**src/rtl/seq_shifter_pkg.sv**
```systemverilog
// -----------------------------------------------------------------------------
// seq_shifter_pkg
// Shared definitions for the sequential IJVM shifter: FSM state encoding,
// the byte step distance and the default operand / amount widths.
// -----------------------------------------------------------------------------
package seq_shifter_pkg;

    typedef enum logic [1:0] {
        IDLE = 2'd0,
        BYTE = 2'd1,
        BIT  = 2'd2,
        DONE = 2'd3
    } state_e;

    localparam int BYTE_STEP     = 8;
    localparam int DEFAULT_WIDTH = 32;
    localparam int DEFAULT_AMT_W = 5;

endpackage

```
**src/rtl/seq_shifter_step.sv**
```systemverilog
// -----------------------------------------------------------------------------
// shift_step
// Purely combinational single shift step used by the seq_shifter FSM.
// Shifts acc by BYTE_STEP bits (byte_mode=1) or by one bit (byte_mode=0).
//
// Ports:
//   acc       in  WIDTH  current working value
//   dir       in  1      0 = left, 1 = right
//   arith     in  1      1 = sign fill on right shifts (ignored for left)
//   byte_mode in  1      1 = shift by BYTE_STEP, 0 = shift by 1
//   acc_next  out WIDTH  shifted value
// -----------------------------------------------------------------------------
module shift_step
    import seq_shifter_pkg::*;
#(
    parameter int WIDTH = DEFAULT_WIDTH
) (
    input  logic [WIDTH-1:0] acc,
    input  logic             dir,
    input  logic             arith,
    input  logic             byte_mode,
    output logic [WIDTH-1:0] acc_next
);

    logic fill;

    always_comb begin
        // Left shifts always zero-fill; right shifts fill with the current
        // MSB only when arithmetic, which keeps the original sign in place.
        fill     = dir & arith & acc[WIDTH-1];
        acc_next = acc;
        if (!dir) begin
            if (byte_mode) begin
                acc_next = {acc[WIDTH-BYTE_STEP-1:0], {BYTE_STEP{1'b0}}};
            end else begin
                acc_next = {acc[WIDTH-2:0], 1'b0};
            end
        end else begin
            if (byte_mode) begin
                acc_next = {{BYTE_STEP{fill}}, acc[WIDTH-1:BYTE_STEP]};
            end else begin
                acc_next = {fill, acc[WIDTH-1:1]};
            end
        end
    end

endmodule

```
**src/rtl/seq_shifter.sv**
```systemverilog
// -----------------------------------------------------------------------------
// seq_shifter
// Multi-cycle variable-amount shifter for ISHL / ISHR / IUSHR. A start pulse
// in IDLE latches the operand and amount; the FSM then shifts by whole bytes
// (BYTE state) and single bits (BIT state) until the remaining distance is
// zero, and pulses done for one cycle with the result on out.
//
// Build option:
//   SEQ_SHIFTER_BYTE_STEP_EN  defined   -> byte steps used for amount >= 8
//                             undefined -> bit steps only (latency 1+amount)
//
// Ports:
//   clk     in  1      rising-edge clock
//   reset   in  1      synchronous active-high reset
//   start   in  1      request, sampled only in IDLE
//   dir     in  1      0 = left, 1 = right
//   arith   in  1      1 = sign fill on right shifts
//   amount  in  AMT_W  shift distance (>= WIDTH saturates to all-fill)
//   in      in  WIDTH  operand
//   busy    out 1      shift in progress (BYTE/BIT states)
//   done    out 1      one-cycle result-valid pulse
//   out     out WIDTH  result register; holds until next accepted start
// -----------------------------------------------------------------------------
module seq_shifter
    import seq_shifter_pkg::*;
#(
    parameter int WIDTH = DEFAULT_WIDTH,
    parameter int AMT_W = DEFAULT_AMT_W
) (
    input  logic             clk,
    input  logic             reset,
    input  logic             start,
    input  logic             dir,
    input  logic             arith,
    input  logic [AMT_W-1:0] amount,
    input  logic [WIDTH-1:0] in,
    output logic             busy,
    output logic             done,
    output logic [WIDTH-1:0] out
);

`ifdef SEQ_SHIFTER_BYTE_STEP_EN
    localparam bit BYTE_EN = 1'b1;
`else
    localparam bit BYTE_EN = 1'b0;
`endif

    state_e           state_q, state_d;
    logic [WIDTH-1:0] acc_q, acc_d;
    logic [AMT_W-1:0] rem_q, rem_d;
    logic             dir_q, dir_d;
    logic             arith_q, arith_d;
    logic [WIDTH-1:0] step_acc;

    // Amounts at or beyond the operand width shift everything out.
    function automatic logic amount_illegal(input logic [AMT_W-1:0] amt);
        return 32'(amt) >= 32'(WIDTH);
    endfunction

    // Saturated result for an out-of-range amount: the fill value everywhere.
    function automatic logic [WIDTH-1:0] sat_fill(input logic [WIDTH-1:0] op,
                                                  input logic             d,
                                                  input logic             a);
        logic signed [WIDTH-1:0] op_s;
        op_s = op;
        if (d && a) begin
            return $unsigned(op_s >>> (WIDTH - 1));
        end
        return '0;
    endfunction

    // Next working state for a given remaining distance.
    function automatic state_e step_state(input logic [AMT_W-1:0] r);
        if (r == '0) begin
            return DONE;
        end
        if (BYTE_EN && (32'(r) >= 32'(BYTE_STEP))) begin
            return BYTE;
        end
        return BIT;
    endfunction

    shift_step #(
        .WIDTH (WIDTH)
    ) u_step (
        .acc       (acc_q),
        .dir       (dir_q),
        .arith     (arith_q),
        .byte_mode (state_q == BYTE),
        .acc_next  (step_acc)
    );

    always_comb begin
        state_d = state_q;
        acc_d   = acc_q;
        rem_d   = rem_q;
        dir_d   = dir_q;
        arith_d = arith_q;
        case (state_q)
            IDLE: begin
                if (start) begin
                    dir_d   = dir;
                    arith_d = arith;
                    if (amount_illegal(amount)) begin
                        acc_d   = sat_fill(in, dir, arith);
                        rem_d   = '0;
                        state_d = DONE;
                    end else begin
                        acc_d   = in;
                        rem_d   = amount;
                        state_d = step_state(amount);
                    end
                end
            end
            BYTE: begin
                acc_d   = step_acc;
                rem_d   = rem_q - AMT_W'(BYTE_STEP);
                state_d = step_state(rem_d);
            end
            BIT: begin
                acc_d   = step_acc;
                rem_d   = rem_q - AMT_W'(1);
                state_d = step_state(rem_d);
            end
            DONE: begin
                // Any start seen here is dropped; the FSM only listens in IDLE.
                state_d = IDLE;
            end
            default: begin
                state_d = IDLE;
            end
        endcase
    end

    always_ff @(posedge clk) begin
        if (reset) begin
            state_q <= IDLE;
            acc_q   <= '0;
            rem_q   <= '0;
            dir_q   <= 1'b0;
            arith_q <= 1'b0;
        end else begin
            state_q <= state_d;
            acc_q   <= acc_d;
            rem_q   <= rem_d;
            dir_q   <= dir_d;
            arith_q <= arith_d;
        end
    end

    assign busy = (state_q == BYTE) || (state_q == BIT);
    assign done = (state_q == DONE);
    assign out  = acc_q;

endmodule

```
**config.mk**
```make
export PLATFORM = asap7
export DESIGN_NAME = seq_shifter
export DESIGN_NICKNAME = d
export VERILOG_FILES = /design/src/rtl/seq_shifter_pkg.sv /design/src/rtl/seq_shifter_step.sv /design/src/rtl/seq_shifter.sv
export SDC_FILE = /design/constraint.sdc
export NUM_CORES = 1
export LEC_CHECK = 0
export ABC_CLOCK_PERIOD_IN_PS = 290
export BUFFER_PORTS_ARGS = -buffer_cell BUFx2_ASAP7_75t_R
export CAP_MARGIN = 25
export CORE_UTILIZATION = 50
export CORNER = TC
export DETAILED_ROUTE_END_ITERATION = 8
export PLACE_DENSITY = 0.82
export SLEW_MARGIN = 20
export SYNTH_ARGS = -nofsm -noshare
export SYNTH_HDL_FRONTEND = slang
export SYNTH_SLANG_ARGS = --single-unit
```
**constraint.sdc**
```tcl
# times in ps, capacitances in fF
create_clock -name clk -period 290 [get_ports clk]
set_input_delay 87 -clock clk [delete_from_list [all_inputs] [get_ports clk]]
set_output_delay 87 -clock clk [all_outputs]
set_load 5 [all_outputs]
```
==> metrics.cfg, run 1 <==
[yosys]
synth_area_um2=47.8
syn_area_per_cell_um2=0.126
synth_cells=379
synth-seq-area-share_pct=25.0
synth_fp_nets=421
ys_ff_latch=41
ys_warn_count=1
netlist-cell-type-count=38

[power_and_ir_drop]
p_total_mw=0.494
leakage_nw=47.4
peakVddDrop_mv=2.91
p_per_area_nw_per_um2=8800

[sta]
finalHoldViolCount=0
finalSetupViolations=1
worst_pin_slew_ps=85.8
period_minus_slack_ps=295
relSlewSlack_pct=73.2
hold_ws_ps=57.1
drv_slew=0
fin_ws_ps=-4.91
grt_setup_unrepaired=true
max_freq_mhz=3390
fin_crit_sh_pct=102
skew_ps=5.49

[worst_setup_path]
worst-r2r-setup-slack_ps=11
critPathArrivalTime_ps=208
reg2reg_from=state_q[1]
r2r-end=out[9]
setup.worst_path.end=busy
r2r_cells=6
worst_setup_path_end_kind=output pin
worstSetupStartpoint=state_q[1]
max_stage_delay_ps=75
crit_type=register to output pin
path_max_fanout=5
start_kind=register
cp.required_ps=203
path_cells=XNOR2x2 > INVx2 > BUFx6f
crit_slowest_cell=DFFHQNx2

[global_route]
gr-total-overflow=0
grt_util_all_layers_pct=11.2
grt_pass1_wl_um=1990
grt_pass1_vias=3905
grt_max_degree=29

[clocking]
cts_tree=done
clk_pin_slew_ps=38
cts_buffers=5
root_buffer=BUFx2
insertion_delay_ps=56
cts.sinks=41
htree_levels=2
cts_max_path_buffers=2

[drt]
vias_per_cell=8.35
vias=4365
routed_wl_um=1300
drcViolationCount=0
first_pass_iters=6
detail-route-antenna-nets=0
first_iter_violations=120
wl_per_cell_um=2.49

[floorplanning]
core_um2=91.9
die_x_um=11.8
die_h_um=11.8
ios=76
dieArea_um2=139
core.rowCount=35
start_util_pct=52.1

[run_status]
status=complete, but fails checks
failed_checks=negative setup slack

[worst_hold_path]
worstHoldStart=dir
hp-class=input pin to register

[final_layout]
drive_gt1_share_pct=52.3
syn_to_final_growth_pct=17.2
finalNetCount=494
finish.utilization_pct=61.0
fin_cells=523
antennaDiodeCount=0

[flow_run]
drv_cap=0

[place]
hpwlAfterDp_um=979
port_buffers=75
dp_slack_ps=21.4
dp_cells=510
place_congestion=0.607

-- repair_timing --
item,4_1_cts,5_1_grt
hold buffers,0,0
resized for setup,2,5
pin swaps,1,2
setup endpoints to repair,2,3
setup buffers,4,1
-- cells in the final DEF (no fill, tap or decap), drive strengths merged --
master  count
AND3       10
AOI221      2
AND4        3
OA22        2
NAND3       5
AO33        1
DFFHQN     41
NAND2       9
OR4         3
AOI21       2
AO222       2
OA211      30
AO32       21
AOI211      6
NOR2       12
OA31       23
BUF       112
OR2         3
XNOR2       1
AND2        8
AO221       3
OA222       1
AO31        7
AND5        2
AO21       31
OR3        24
OAI21       7
OA21       36
OAI22       1
INV        45
-- cells in the mapped netlist (all sizes together) --
cell type	number	share of area [%]
NAND2	9	1.9
OR3	24	4.4
AOI21	2	0.49
AO31	7	3.4
OA31	23	11
OR2	3	0.73
AO221	3	0.91
AND4	3	0.64
AND3	10	1.8
INV	45	4.2
NOR2	12	2.2
AND5	2	0.49
OA22	2	0.61
OR4	3	0.64
XNOR2	1	0.34
BUF	38	6.3
DFFHQN	41	25
OAI21	7	1.7
AOI221	2	0.85
NAND3	5	1.7
OA222	1	0.37
AO21	31	5.7
AND2	8	1.5
OA211	30	7.3
AO33	1	0.30
OA21	36	7.7
OAI22	1	0.30
AO32	21	5.1
AO222	2	0.73
AOI211	6	2.2
-- metrics by stage --
| stage | area, µm² | setup TNS [ps] |
|---|---|---|
| floorplan | 47.8 | 0 |
| finish | 56.1 | -4.91 |
| global route | 56.1 | -10.9 |
| detailed placement | 54.9 | 0 |
| global placement | 54.9 | 0 |
| CTS | 55.9 | -7.22 |
-- state kept, by name, indices dropped and copies added, names as in the netlist --
signal   flops
arith_q      1
rem_q        5
dir_q        1
out         32
state_q      2
-- metal layers --
metal	GRT usage [%]	wire length [µm]
M3	22.4	626
M2	26.1	432
M5	2.54	41
M6	0	0
M7	0	0
M4	3.01	201
-- worst max-delay path: cells and delay by family (launching register included) --
family	cells	cell delay (ps)
buffers and inverters	2	30
flip-flops	1	75
XOR/XNOR	1	48
-- how the worst min path moves through the flow --
stage | to | slack [ps] | cells past startpoint
final | dir_q | 57 | 2
after global routing | arith_q | 55 | 2
after CTS | dir_q | 57 | 2
after detailed placement | out[6] | 62 | 1
after global placement | out[6] | 63 | 1
after floorplan | out[6] | 60 | 1
-- where the power goes --
group	switching, mW	internal, mW	total [mW]
logic	0.111	0.0927	0.204
registers	0.0153	0.188	0.203
clock network	0.0562	0.0306	0.0868
-- kinds of logic after synthesis --
group                     count (synthesis)  synth area share, %
AOI/OAI and AO/OA                       175                 48.2
buffers and inverters                    83                 10.5
and+or+nand+nor                          79                 15.9
DFF                                      41                 25.0
xor gates and xnor gates                  1                0.335
-- layout make-up --
cell class	instances	area, µm²
fill	472	35.8
sequential	41	12.0
inverter	45	2.06
timing repair buffer	104	8.50
clock buffer	8	0.627
multi-input combinational	255	30.9
tap	70	2.04
Power figures use the tool's default switching activity.
==> run 2, diff against run 1 <==
--- a/config.mk
+++ b/config.mk
@@ -5,7 +5,7 @@
 export SDC_FILE = /design/constraint.sdc
 export NUM_CORES = 1
 export LEC_CHECK = 0
-export ABC_CLOCK_PERIOD_IN_PS = 290
+export ABC_CLOCK_PERIOD_IN_PS = 300
 export BUFFER_PORTS_ARGS = -buffer_cell BUFx2_ASAP7_75t_R
 export CAP_MARGIN = 25
 export CORE_UTILIZATION = 50
==> constraint.sdc (replaced) <==
# times in ps, capacitances in fF
create_clock -name clk -period 300 [get_ports clk]
set_input_delay 90 -clock clk [delete_from_list [all_inputs] [get_ports clk]]
set_output_delay 90 -clock clk [all_outputs]
set_load 5 [all_outputs]
==> metrics.cfg, run 2 (same netlist as run 1, synthesis figures left out) <==
[sta]
setup_tns_ps=0  ; was -4.91 ps
max_freq_mhz=3380
skew_ps=5.73  ; was 5.49 ps
relSlewSlack_pct=72.4  ; was 73.2%
finalHoldViolCount=0  ; unchanged
fin_crit_sh_pct=98.5
grt_setup_unrepaired=false  ; was true
period_minus_slack_ps=296
worst_pin_slew_ps=88.3  ; was 85.8 ps
finalSetupViolations=0  ; was 1
drv_slew=0  ; unchanged

[drt]
wl_per_cell_um=2.46  ; was 2.49 µm
detail-route-antenna-nets=0  ; unchanged
vias=4354  ; was 4365
routed_wl_um=1280  ; was 1300 µm
vias_per_cell=8.37  ; was 8.35
first_iter_violations=202  ; was 120
first_pass_iters=4  ; was 6
drcViolationCount=0  ; unchanged

[worst_setup_path]
crit_type=register to register  ; was register to output pin
critPathArrivalTime_ps=341  ; was 208 ps
worst-r2r-setup-slack_ps=4  ; was 11 ps
worst_setup_path_end_kind=register  ; was output pin
start_kind=register  ; unchanged
r2r-end=out[26]  ; was out[9]
r2r_cells=7  ; was 6
cp.required_ps=345  ; was 203 ps
path_max_fanout=33  ; was 5
reg2reg_from=state_q[0]  ; was state_q[1]

[clocking]
cts_buffers=5  ; unchanged
cts.sinks=41  ; unchanged
root_buffer=BUFx2  ; unchanged
insertion_delay_ps=56  ; about the same
hold_buffers=0  ; unchanged
clk_pin_slew_ps=37  ; was 38 ps
cts_tree=done  ; unchanged
cts_max_path_buffers=2  ; unchanged
htree_levels=2  ; unchanged

[global_route]
grt_pass1_wl_um=1970  ; was 1990 µm
grt_pass1_vias=3927  ; was 3905
gr-total-overflow=0  ; unchanged
grt_max_degree=34  ; was 29
grt_util_all_layers_pct=11.0  ; was 11.2%

[worst_hold_path]
hp-class=input pin to register  ; unchanged
hold_depth=2  ; unchanged
hold_end=arith_q  ; was dir_q
worstHoldStart=arith  ; was dir

[final_layout]
largest_reg_flops=32  ; unchanged
drive_gt1_share_pct=51.3  ; was 52.3%
final_common_cell=BUFx2  ; unchanged
final_cell_mix=82 x BUFx2, 42 x INVx1, 39 x DFFHQNx1  ; was 80 x BUFx2, 40 x INVx1, 39 x DFFHQNx1
fillCellCount=486  ; was 472
finalNetCount=491  ; was 494
syn_to_final_growth_pct=16.0  ; was 17.2%
antennaDiodeCount=0  ; unchanged

[power_and_ir_drop]
p_per_area_nw_per_um2=8490  ; was 8800 nW/µm²
leakage_nw=46.2  ; was 47.4 nW
p_total_mw=0.471  ; was 0.494 mW
peakVddDrop_mv=3.11  ; was 2.91 mV

[place]
place_congestion=0.579  ; was 0.607
hpwlAfterDp_um=933  ; was 979 µm
port_buffers=75  ; unchanged

[floorplanning]
ios=76  ; unchanged
die_h_um=11.8  ; unchanged
core.rowCount=35  ; unchanged
die_x_um=11.8  ; unchanged
dieArea_um2=139  ; unchanged
start_util_pct=52.1  ; unchanged
core_um2=91.9  ; unchanged

[run_status]
status=completed  ; was complete, but fails checks

[flow_run]
drv_cap=0  ; unchanged

-- run 2: how the worst max path moves through the flow --
stage                           from       to  depth (start not counted)
after floorplan                reset  out[28]                          5
after global placement    state_q[0]  out[26]                          6
after detailed placement  state_q[0]  out[30]                          6
after CTS                 state_q[1]     busy                          3
after global routing      state_q[0]     busy                          3
final                     state_q[0]  out[26]                          7
-- run 2: critical path, stage by stage (launching register included) --
cell and delay (ps):
DFFHQNx2 75, BUFx3 27, BUFx6f 29, INVx2 21, BUFx6f 33, AND2x2 34, OA211x2 29, OA31x2 25
-- run 2: power by group --
group / switching [mW] / internal [mW] / leakage [nW]
clock network: 0.0540 / 0.0267 / 0.546
logic: 0.106 / 0.0875 / 36.2
registers: 0.0151 / 0.181 / 9.40
total: 0.176 / 0.296 / 46.2
-- run 2: layout make-up --
cell class / count / area, µm² / share of cell area [%]
clock buffers: 8 / 0.583 / 1.05
inverters: 45 / 2.03 / 3.65
multi-input cells: 255 / 30.9 / 55.6
flip-flops and latches: 41 / 12.0 / 21.6
well taps: 70 / 2.04 / 3.68
repair buffers: 101 / 7.99 / 14.4
-- run 2: stage by stage --
step           setup WS [ps]  instance area, µm²  util (%)  cells  hold WS [ps]
6_report                4.40                55.5      60.4    520          61.1
5_1_grt               0.0478                55.5      60.4    520          58.5
4_1_cts                 1.13                55.4      60.3    519          61.1
3_5_place_dp            20.7                54.4      59.3    507          62.9
3_3_place_gp            24.1                54.4      59.3    507          62.4
2_1_floorplan           37.5                47.8         -    379          60.0
-- run 2: per-layer routing --
metal	up-vias	global-route usage [%]	wire, µm
M1	1558	-	-
M2	2269	26.3	431
M3	467	21.9	604
M4	60	2.98	199
M5	0	2.48	43
M6	0	0	0
M7	-	0	0
-- run 2: what timing repair did --
action | in CTS | in global routing
pin swaps | 0 | 1
endpoints found under the setup margin | 2 | 1
resized for setup | 0 | 1
setup buffers | 4 | 1
cloned | 0 | 0
==> run 3, diff against run 2 <==
--- a/config.mk
+++ b/config.mk
@@ -10,6 +10,7 @@
 export CAP_MARGIN = 25
 export CORE_UTILIZATION = 50
 export CORNER = TC
+export CTS_BUF_LIST = BUFx16f_ASAP7_75t_R
 export DETAILED_ROUTE_END_ITERATION = 8
 export PLACE_DENSITY = 0.82
 export SLEW_MARGIN = 20
==> metrics.cfg, run 3 (same netlist as run 1, synthesis figures left out) <==
[run_status]
status=completed  ; unchanged

[sta]
drv_slew=0  ; unchanged
setup_tns_ps=0  ; unchanged
worst_pin_slew_ps=87.8  ; was 88.3 ps
fin_crit_sh_pct=97.8  ; was 98.5%
period_minus_slack_ps=293  ; was 296 ps
grt_setup_unrepaired=false  ; unchanged
relSlewSlack_pct=72.6  ; was 72.4%
max_freq_mhz=3410  ; was 3380 MHz
finalHoldViolCount=0  ; unchanged
skew_ps=3.07  ; was 5.73 ps
finalSetupViolations=0  ; unchanged

[global_route]
grt_max_degree=34  ; unchanged
gr-total-overflow=0  ; unchanged
grt_pass1_wl_um=1980  ; was 1970 µm
grt_pass1_vias=3874  ; was 3927
grt_util_all_layers_pct=11.1  ; was 11.0%

[clocking]
clk_pin_slew_ps=11  ; was 37 ps
cts_resized=0  ; unchanged
cts_buffers=5  ; unchanged
hold_buffers=0  ; unchanged
cts_tree=done  ; unchanged
cts_max_path_buffers=2  ; unchanged
cts.sinks=41  ; unchanged
postCtsSetupBuffers=0  ; was 4
root_buffer=BUFx16f  ; was BUFx2
htree_levels=2  ; unchanged
insertion_delay_ps=41  ; was 56 ps

[final_layout]
drive_gt1_share_pct=50.1  ; was 51.3%
largest_reg_flops=32  ; unchanged
fillCellCount=472  ; was 486
fin_area_um2=56.2  ; was 55.5 µm²
finalNetCount=486  ; was 491
final_cell_mix=75 x BUFx2, 45 x INVx1, 39 x DFFHQNx1  ; was 82 x BUFx2, 42 x INVx1, 39 x DFFHQNx1
antennaDiodeCount=0  ; unchanged
finish.utilization_pct=61.2  ; was 60.4%
final_common_cell=BUFx2  ; unchanged
syn_to_final_growth_pct=17.4  ; was 16.0%

[flow_run]
drv_cap=0  ; unchanged

[floorplanning]
core_um2=91.9  ; unchanged
start_util_pct=52.1  ; unchanged
dieArea_um2=139  ; unchanged
die_x_um=11.8  ; unchanged
ios=76  ; unchanged
die_h_um=11.8  ; unchanged
core.rowCount=35  ; unchanged

[drt]
routed_wl_um=1280  ; unchanged
vias=4305  ; was 4354
first_pass_iters=4  ; unchanged
detail-route-antenna-nets=0  ; unchanged
vias_per_cell=8.36  ; was 8.37
wl_per_cell_um=2.48  ; was 2.46 µm
first_iter_violations=204  ; was 202
drcViolationCount=0  ; unchanged

[worst_setup_path]
start_kind=register  ; unchanged
worst_setup_path_end_kind=output pin  ; was register
cp.required_ps=210  ; was 345 ps
crit_type=register to output pin  ; was register to register
path_max_fanout=6  ; was 33
worst-r2r-setup-slack_ps=18  ; was 4 ps
critPathArrivalTime_ps=203  ; was 341 ps

[place]
hpwlAfterDp_um=933  ; unchanged
placed_area_um2=54.4  ; unchanged
port_buffers=75  ; unchanged
place_congestion=0.579  ; unchanged

[power_and_ir_drop]
p_per_area_nw_per_um2=10200  ; was 8490 nW/µm²
peakVddDrop_mv=5.02  ; was 3.11 mV
leakage_nw=47.5  ; was 46.2 nW

[worst_hold_path]
hp-class=register to register  ; was input pin to register

## run 3: cell count changes in the layout (fill, tap and decap cells not counted), sizes merged
cell | before | now
BUF | 109 | 101
INV | 45 | 48
## run 3: final cells by class
class	instances	area, µm²	area share [%]
Clock buffer	5	1.60	2.85
Inverter	45	2.03	3.61
Timing Repair Buffer	96	7.54	13.4
Multi-Input combinational cell	255	30.9	54.9
Clock inverter	3	0.131	0.234
Sequential cell	41	12.0	21.3
Tap cell	70	2.04	3.63
## run 3: path summary, 6_finish.rpt
check,start,endpoint,depth (start not counted)
setup reg to reg,state_q[0],out[26],6
hold / removal,out[6],out[6],1
hold reg to reg,out[6],out[6],1
setup / recovery,state_q[1],busy,3
## run 3: worst max-delay path, cell delays in order, from the launching register on
cell and delay [ps]:
DFFHQNx2 76, XNOR2x2 49, INVx1 10, BUFx2 27
## run 3: per-layer routing
layer	GRT usage, %	up-vias	wire [µm]
M7	0	-	0
M6	0	0	2
M5	2.39	2	44
M4	2.89	68	198
M3	21.8	459	607
M2	26.7	2228	426
M1	-	1548	-
## run 3: stage by stage
| step | hold slack [ps] | power, mW | instances | setup slack (ps) |
|---|---|---|---|---|
| 5_1_grt | 67.1 | 0.586 | 515 | 1.99 |
| 2_1_floorplan | 60.0 | 0.353 | 379 | 37.5 |
| 4_1_cts | 63.1 | 0.574 | 515 | 5.95 |
| 3_5_place_dp | 62.9 | 0.393 | 507 | 20.7 |
| 6_report | 63.5 | 0.574 | 515 | 6.73 |
| 3_3_place_gp | 62.4 | 0.392 | 507 | 24.1 |
## run 3: power by group
part           leakage [nW]  internal, mW  switching, mW
logic                  35.4        0.0861          0.106
clock network          2.63         0.117         0.0656
registers              9.40         0.185         0.0158
